==> src/rtl/scan_ctrl.sv <==
// Refresh scanner for an 8-digit multiplexed 7-segment display.
// Each digit slot is a blanking gap (all anodes off) followed by the drive window.
module scan_ctrl #(
    parameter int DIV_CNT   = 100000,
    parameter int BLANK_CYC = 16
) (
    input  logic       clk,
    input  logic       reset_n,
    input  logic       enable,
    input  logic [7:0] dig_en,
    output logic [2:0] select,
    output logic [7:0] anode,
    output logic       scan_tick,
    output logic       frame_done
);

    localparam int MAX_AB  = (DIV_CNT > BLANK_CYC) ? DIV_CNT : BLANK_CYC;
    localparam int CNT_MAX = (MAX_AB > 2) ? MAX_AB : 2;
    localparam int CW      = $clog2(CNT_MAX);

    localparam logic [CW-1:0] DIV_LAST   = CW'(DIV_CNT - 1);
    localparam logic [CW-1:0] BLANK_LAST = CW'((BLANK_CYC > 0) ? BLANK_CYC - 1 : 0);
    localparam bit            NO_BLANK   = (BLANK_CYC == 0);

    typedef enum logic [1:0] {
        IDLE,
        BLANK,
        DRIVE
    } state_t;

    state_t        state_q, state_d;
    logic [CW-1:0] cnt_q, cnt_d;
    logic [2:0]    select_q, select_d;
    logic          scan_tick_q, scan_tick_d;
    logic          frame_done_q, frame_done_d;

    always_comb begin
        state_d      = state_q;
        cnt_d        = cnt_q;
        select_d     = select_q;
        scan_tick_d  = 1'b0;
        frame_done_d = 1'b0;
        // Dropping enable wins over a slot boundary, so select is held as-is.
        if (!enable) begin
            state_d = IDLE;
            cnt_d   = '0;
        end else begin
            case (state_q)
                IDLE: begin
                    cnt_d   = '0;
                    state_d = NO_BLANK ? DRIVE : BLANK;
                end
                BLANK: begin
                    if (cnt_q == BLANK_LAST) begin
                        cnt_d   = '0;
                        state_d = DRIVE;
                    end else begin
                        cnt_d = cnt_q + CW'(1);
                    end
                end
                DRIVE: begin
                    if (cnt_q == DIV_LAST) begin
                        cnt_d        = '0;
                        select_d     = select_q + 3'd1;
                        scan_tick_d  = 1'b1;
                        frame_done_d = (select_q == 3'd7);
                        state_d      = NO_BLANK ? DRIVE : BLANK;
                    end else begin
                        cnt_d = cnt_q + CW'(1);
                    end
                end
                default: begin
                    state_d = IDLE;
                    cnt_d   = '0;
                end
            endcase
        end
    end

    always_ff @(posedge clk or negedge reset_n) begin
        if (!reset_n) begin
            state_q      <= IDLE;
            cnt_q        <= '0;
            select_q     <= '0;
            scan_tick_q  <= 1'b0;
            frame_done_q <= 1'b0;
        end else begin
            state_q      <= state_d;
            cnt_q        <= cnt_d;
            select_q     <= select_d;
            scan_tick_q  <= scan_tick_d;
            frame_done_q <= frame_done_d;
        end
    end

    // Decoded from registered state so a dig_en change shows up immediately.
    always_comb begin
        anode = '1;
        if (state_q == DRIVE && dig_en[select_q]) begin
            anode = ~(8'b1 << select_q);
        end
    end

    assign select     = select_q;
    assign scan_tick  = scan_tick_q;
    assign frame_done = frame_done_q;

endmodule
==> config.mk <==
export PLATFORM = asap7
export DESIGN_NAME = scan_ctrl
export DESIGN_NICKNAME = d
export VERILOG_FILES = /design/src/rtl/scan_ctrl.sv
export SDC_FILE = /design/constraint.sdc
export NUM_CORES = 1
export LEC_CHECK = 0
export BUFFER_PORTS_ARGS = -buffer_cell BUFx4_ASAP7_75t_R
export CAP_MARGIN = 20
export CORE_ASPECT_RATIO = 1.2
export CORE_MARGIN = 1.2
export CORE_UTILIZATION = 35
export CORNER = TC
export DETAILED_ROUTE_END_ITERATION = 8
export SLEW_MARGIN = 0
export SYNTH_ARGS = -nofsm -noshare
export SYNTH_HDL_FRONTEND = slang
export SYNTH_SLANG_ARGS = --single-unit
==> constraint.sdc <==
# times in ps, capacitances in fF
create_clock -name clk -period 255 [get_ports clk]
set_input_delay 51 -clock clk [delete_from_list [all_inputs] [get_ports clk]]
set_output_delay 51 -clock clk [all_outputs]
set_load 0.5 [all_outputs]
==> results.md, run 1 <==
- Clock-pin slew was measured on the worst setup and hold paths at 44 ps.
- The initial utilization of the core area, before any placement, comes to 0.3632.
- The overall die width is 9.555 um.
- The floorplan step set the die height to 10.99 um.
- Dividing the detail-routed wire length by the instance count gives 1.725 um.
- The M4 wirelength from detailed routing is 42 um.
- The routability congestion estimate is 0.5357.
- The area of the mapped netlist is 21.51 um2.
- The checks that failed: setup timing.
- The number of DRC markers in iteration 0 is 80.
- The slew of the pin with the lowest slew margin is 59.51 ps.
- The critical-path maximum fanout is 5.
- The post-route antenna net violation count is 0.
- The time the final worst path needs with I/O delays and setup is 337.3 ps.
- The critical path goes through NAND2x1 > OA211x2 > OR4x1 > OR3x1 > BUFx4f.
- The number of hold violations in the final report is 0.
- The critical path class is register to output pin.
- Counting flops and latches in the post-synthesis netlist gives 24.
- After global routing the overflow that remains totals 0.
- The number of buffer cells added on primary ports is 23.
- The total of max-cap violations is 0.
- The maximum clock insertion buffer count is 2.
- In the final layout, the share of cells above drive strength 1 is 0.5267.
- The standard-cell row count is 31.
- The flip-flop and latch area is 9.098 um2.
- In this run the power density over the cells is 4236 nW/um2.
- The first global-routing pass estimated 843 um of wire.
- The share of the synthesized area in the top cell type is 0.4231.
- The flow ran to the end, but the final reports show violations.
- The largest total area in the synthesized netlist belongs to DFFASRHQNx1.
- The number of global-route vias before repair came to 1726.
- For this run, the number of Yosys warnings is 1.
- The worst min-delay path category is input port to asynchronous set/reset pin.
- Summed over all failing endpoints, the final setup total negative slack is -801.9 ps.
- Static timing analysis puts the maximum clock frequency at 2.965 GHz.
- The number of pins exceeding their max-slew limit in the final report is 0.
- The latest clock arrival within the worst-skew pair is 52 ps.
- The detailed router used layers up to and including M5.
- The compound-gate portion of the synthesized area is 0.1817.
- The sort of element at the end of the critical path is an output pin.
- Setup violations remaining at the end of the flow were counted as 29.
- In the layout the commonest cells are BUFx3 (45), DFFASRHQNx1 (24), TIEHIx1 (24), BUFx4 (17), INVx1 (15).
- The post-synthesis to final-layout area growth is 47.73%.
- The remaining design rule violation count is 0.
- By area the synthesized netlist is led by DFFASRHQNx1 (42%), OA211x2 (7.6%), OR4x1 (4.3%).
- The HPWL after detailed placement is 351.3 um.
- The root buffer cell chosen for the clock tree is BUFx2.
- After layout, the worst setup slack is -82.27 ps.
- For this design, the sink count on the clock tree is 24.
- For this block, wires on M2 add up to 181 um.
- The fill cell instance count of the final layout is 312.
- Data arrives at the worst endpoint at 286 ps.
- Setup repair after global routing could not meet its margin everywhere.
- The net total in the final layout is 255.
- For the worst setup path, the data required time is 204 ps.
- The main combinational cell family by area after synthesis is simple AND/OR/NAND/NOR gates.
- The post-detailed-routing wire length is 526 um.
- Together, buffers and inverters on the worst path number 1.
- Clock skew on the completed layout was measured at 4.911 ps.
- After floorplanning, the core was sized to cover 59.21 um2.
- The headroom to the max-slew limit is 0.8140.
- Summing over every cut layer, the via total after detailed routing is 1836.
- The first detailed-routing pass ran for 4 iterations.
- Wire segments on M3 add up to 294 um in the final route.
- The number of placed instances, taps included, is 278.
- The I/O pin total is 24.
- The post-synthesis cell count is 147.
- The count of unique library cells instantiated by Yosys is 32.
- TritonCTS built the clock tree.
- The H-tree depth is 1.
- The global router's overall resource usage is 0.06269.
- Of the available clock period, the critical path in the final layout requires 1.323.
- Of the total synthesized cell area, the portion taken by full adders, half adders and majority gates is 0.
- The xor-xnor portion of the synthesized cell area is 0.05966.
- The multi-input gate area in the final layout is 11.28 um2.
- The final non-filler cell total is 305.
- The kind of cell with the highest combined delay along the critical path is simple AND/OR/NAND/NOR gates.
- The standby leakage power is 32.97 nW.
- The mean instance size in the synthesized netlist is 0.1463 um2.
- The simple-gate portion of the synthesized area is 0.2536.
- In the routed layout, each cell is associated on average with a via count of 6.020.
- The area of the die is 105.0 um2.
- The critical path startpoint category is a register.
- The largest single stage delay on the critical path is 82 ps.
- Entering global routing, the biggest net connects 25 pins.
- Final hold analysis gives a worst-case slack of 15.58 ps.
- Leaving out fill and tap cells, the most frequent cell in the layout is BUFx3.
- The sequential-to-total area share from yosys stat is 0.4231.
- Across the VDD grid, the largest voltage drop is 0.001556 V.
- The TritonCTS buffer count is 3.
- The master of the slowest instance on the critical path is DFFASRHQNx1.
- 0 antenna diodes ended up in the layout.
Yosys cell counts:
cell / instances
TIEHIx1: 1
OR5x1: 3
AND5x1: 1
NOR2x1: 1
OR4x1: 9
NOR3x1: 2
BUFx6f: 2
AND4x2: 2
AND3x1: 6
AOI211x1: 1
AOI21x1: 1
BUFx4f: 2
XOR2x2: 4
AO21x1: 1
OR2x2: 3
BUFx3: 2
OR3x1: 9
DFFASRHQNx1: 24
NOR2x2: 1
NAND2x1: 9
OA21x2: 8
INVx2: 1
AND4x1: 5
AO31x2: 1
OA22x2: 1
AND2x2: 1
NAND3x1: 2
INVx1: 17
BUFx2: 3
XNOR2x2: 4
OAI21x1: 6
OA211x2: 14
state kept, by name, indices dropped and copies added (netlist names):
| name | cells |
|---|---|
| scan_tick | 1 |
| frame_done | 1 |
| select | 3 |
| state_q | 2 |
| cnt_q | 17 |
worst reg2reg max path, stage by stage (launching register included):
cell	delay (ps)
DFFASRHQNx1	69
BUFx3	24
OR5x1	59
OR5x1	56
XOR2x2	38
OA21x2	21
final cells by class:
class | count | share of cell area
clock buffers | 3 | 0.006884
clock inverters | 1 | 0.002295
inverters | 18 | 0.02662
multi-input cells | 97 | 0.3552
flip-flops and latches | 24 | 0.2864
well taps | 62 | 0.05691
tie cells | 24 | 0.03304
repair buffers | 76 | 0.2327
kinds of logic (layout without fill, tap and decap cells):
group,Yosys count,count (layout)
AND/OR/NAND/NOR,54,54
XOR/XNOR,8,8
flip-flops,24,24
buffers and inverters,27,98
AO/OA/AOI/OAI,33,35
other,1,24
per-stage QoR:
step | worst slack (ps) | cell area (um2) | util | power [W]
after floorplan | -22.10 | 22.64 | - | 0.00007840
after global placement | -18.15 | 28.66 | 0.4841 | 0.00008557
after detailed placement | -24.38 | 28.66 | 0.4841 | 0.00008581
after CTS | -81.73 | 31.06 | 0.5245 | 0.0001353
after global routing | -91.05 | 31.77 | 0.5366 | 0.0001401
final | -82.27 | 31.77 | 0.5366 | 0.0001346
power by group:
part	total (W)	internal, W	switching, W
clock network	0.0000500	0.0000140	0.0000360
registers	0.0000667	0.0000659	0.000000786
logic	0.0000179	0.00000794	0.00000989
total	0.000135	0.0000878	0.0000467
final timing paths:
check,from,endpoint,slack [ps],depth (start not counted)
hold reg to reg,select[2],select[2],87,1
setup reg to reg,cnt_q[2],cnt_q[10],-26,5
min in group clk,enable,state_q[1],25,3
max in group asynchronous,reset_n,state_q[0],217,2
setup / recovery,select[0],anode[5],-82,5
hold / removal,reset_n,select[2],16,2
timing repair:
| item | 4_1_cts | 5_1_grt |
|---|---|---|
| setup buffers | 15 | 6 |
| setup endpoints to repair | 25 | 30 |
| hold buffers | 0 | 1 |
| gates cloned | 4 | 0 |
| hold endpoints to repair | 0 | 6 |
| pin swaps | 23 | 19 |
| gates resized for setup | 16 | 3 |
layer usage:
layer | up-vias | GRT usage
M1 | 696 | -
M2 | 1018 | 0.1256
M3 | 113 | 0.1469
M4 | 9 | 0.01305
M5 | 0 | 0.01348
M6 | 0 | 0
M7 | - | 0
No activity file was read; power rests on OpenSTA's default activity.
==> run 2: changes to the inputs <==
- SETUP_SLACK_MARGIN: default -> 20.0
==> run 2 against run 1 <==
The run still ends with setup timing unresolved. First-iteration DRC count decreased by 43%. Sequential share of layout area decreased by 0.29 points. Sequential cell count unchanged. Global-route usage decreased by 0.28 points. Setup slack got worse by 1.3 ps. Critical path depth unchanged. Largest power group unchanged. Critical endpoint is now anode[4]. Register-to-register slack improved by 12 ps. Final area increased by 1.0%.
==> results.md, run 2 (synthesis gave the netlist of run 1 again) <==
- Result of the run: finished with violations (unchanged).
- Violations in the final reports: setup timing (unchanged).
- The area inside the core boundary is 59.21 um2 (unchanged).
- The overall die width is 9.555 um (unchanged).
- The number of buffer cells added on primary ports is 23 (unchanged).
- The latest clock arrival within the worst-skew pair came to 51 ps (was 52 ps).
- The post-placement cell area came to 28.93 um2 (was 28.66 um2).
- The maximum clock insertion buffer count is 2 (unchanged).
- The standby leakage power is 34.17 nW (was 32.97 nW).
- The initial core utilization came to 0.3632 (unchanged).
- The net total in the final layout is 255 (unchanged).
- The end of the worst register-to-register path is cnt_q[6] (was cnt_q[10]).
- The overall overflow remaining after global route is 0 (unchanged).
- The post-detailed-routing wire length is 503 um (was 526 um).
- The CTS clock-pin slew for the worst setup and hold paths was 43 ps (was 44 ps).
- The post-route antenna net violation count is 0 (unchanged).
- The power density over cell area is 4185 nW/um2 (was 4236 nW/um2).
- The critical-path maximum fanout is 6 (was 5).
- The routability congestion estimate came to 0.5494 (was 0.5357).
- The final setup slack of the worst path was -83.53 ps (was -82.27 ps).
- The wire length of the first global-routing pass is 797 um (was 843 um).
- The worst setup slack before clock tree synthesis was -25.24 ps (was -24.38 ps).
- The number of global-route vias before repair is 1690 (was 1726).
- The height of the die is 10.99 um (unchanged).
- The maximum number of pins on one net before global-route repair is 25 (unchanged).
- The routed length per instance came to 1.649 um (was 1.725 um).
- The cell depth of the worst flop-to-flop path is 5 (unchanged).
- The fill cell instance count of the final layout was 309 (was 312).
- The final critical-path share of the clock period is 1.328 (was 1.323).
- The worst min-delay path category is input port to asynchronous set/reset pin (unchanged).
- The number of flip-flops under the largest register name is 17 (unchanged).
- The number of hold violations in the final report is 0 (unchanged).
- The largest register by flop count is cnt_q (unchanged).
- The H-tree depth was 1 (unchanged).
- The worst-case clock skew is 5.606 ps (was 4.911 ps).
- The total via count after detailed routing is 1794 (was 1836).
- The critical path class is register to output pin (unchanged).
- The area of the die is 105.0 um2 (unchanged).
- The time the final worst path needs with I/O delays and setup is 338.5 ps (was 337.3 ps).
- The cell area after layout was 32.09 um2 (was 31.77 um2).
- The headroom to the max-slew limit is 0.8079 (was 0.8140).
- The critical path startpoint category was a register (unchanged).
- The via density per instance is 5.882 (was 6.020).
- The sort of element at the end of the critical path is an output pin (unchanged).
- The worst voltage drop across the vdd grid is 0.001783 V (was 0.001556 V).
- The global router's overall resource usage is 0.05992 (was 0.06269).
- The remaining design rule violation count is 0 (unchanged).
- The number of pins exceeding their max-slew limit in the final report is 0 (unchanged).
- The total number of clock tree sinks was 24 (unchanged).
- The largest stage delay on the critical path is 85 ps (was 82 ps).
- Worst-path cell chain: NAND2x1 > OA211x2 > OR4x1 > OR3x1 > BUFx4f (unchanged).
- The first-pass iteration count of the detailed router is 3 (was 4).
- The launch instance of the worst register-to-register path was cnt_q[2] (unchanged).
- The number of DRC markers in iteration 0 is 46 (was 80).
- The diode insertion count for antenna repair is 0 (unchanged).
- The critical path data arrival time came to 288 ps (was 286 ps).
- Most used cells in the layout excluding fill and tap cells: BUFx3 (42), DFFASRHQNx1 (24), TIEHIx1 (24), BUFx4 (16), INVx1 (15) (was BUFx3 (45), DFFASRHQNx1 (24), TIEHIx1 (24), BUFx4 (17), INVx1 (15)).
- RSZ-0062 raised after global routing: true (unchanged).
- The buffer cell driving the clock tree root was BUFx2 (unchanged).
- The TritonCTS buffer count was 3 (unchanged).
- The standard-cell row count came to 31 (unchanged).
- The fraction of final layout cells sized beyond drive strength 1 is 0.5267 (unchanged).
- The final setup TNS is -611.6 ps (was -801.9 ps).
- The data required time at the worst endpoint is 204 ps (about the same).
- The I/O pin total is 24 (unchanged).
- The master of the slowest instance on the critical path was DFFASRHQNx1 (unchanged).
- The sum of internal, switching and leakage power is 0.0001343 W (was 0.0001346 W).
- The post-synthesis to final-layout area growth came to 49.22% (was 47.73%).
- The setup violation total in the final timing report is 28 (was 29).
- The most common library cell in the layout ignoring fill and taps is BUFx3 (unchanged).
- The CTS tree is done (unchanged).
- The HPWL after detailed placement is 337.6 um (was 351.3 um).
- The register-to-register setup slack was -14 ps (was -26 ps).
- The slew of the pin with the lowest slew margin is 61.48 ps (was 59.51 ps).
- The total of max-cap violations came to 0 (unchanged).
- The timing-limited maximum frequency is 2.954 GHz (was 2.965 GHz).
[run 2: layout make-up]
cell class / instances / area, um2 / area share
multi-input cells: 97 / 11.28 / 0.3517
flip-flops and latches: 24 / 9.098 / 0.2835
repair buffers: 76 / 7.713 / 0.2403
well taps: 62 / 1.808 / 0.05634
tie cells: 24 / 1.050 / 0.03271
inverters: 18 / 0.8456 / 0.02635
clock buffers: 3 / 0.2187 / 0.006815
clock inverters: 1 / 0.07290 / 0.002272
[run 2: metrics by stage]
step                instances    util  hold WS, ps
floorplan                 170       -        29.84
global placement          279  0.4886        64.26
detailed placement        279  0.4886        64.45
CTS                       301  0.5353       0.1996
global route              305  0.5420        11.98
finish                    305  0.5420        14.25
[run 2: metal layers]
| layer | global-route usage | wire, um | vias up |
|---|---|---|---|
| M1 | - | - | 696 |
| M2 | 0.1205 | 177 | 991 |
| M3 | 0.1382 | 274 | 101 |
| M4 | 0.01226 | 42 | 6 |
| M5 | 0.01585 | 8 | 0 |
| M6 | 0 | 0 | 0 |
| M7 | 0 | 0 | - |
[run 2: worst max-delay path by stage]
stage	startpoint	to	slack, ps
final	select[0]	anode[4]	-84
after global placement	select[0]	anode[7]	-21
after floorplan	cnt_q[2]	cnt_q[10]	-22
after global routing	select[0]	anode[4]	-91
after detailed placement	select[0]	anode[6]	-25
after CTS	select[0]	anode[6]	-86
[run 2: critical path: cells and delay by family, from the launching register on]
family          cells  cell delay [ps]
flops               1               85
buf+inv             1               19
simple gates        3               96
compound gates      1               36
[run 2: repair_timing]
action	in CTS	in global routing
hold buffers	0	1
hold endpoints to repair	0	5
pin swaps	32	17
gates resized for setup	27	1
gates cloned	4	0
setup buffers	14	3
endpoints found under the setup margin	33	34
[run 2: power breakdown]
group          leakage (nW)  internal (W)  switching [W]
clock network         0.281     0.0000140      0.0000360
registers              3.61     0.0000659    0.000000755
logic                  30.3    0.00000793     0.00000974
total                  34.2     0.0000878      0.0000464
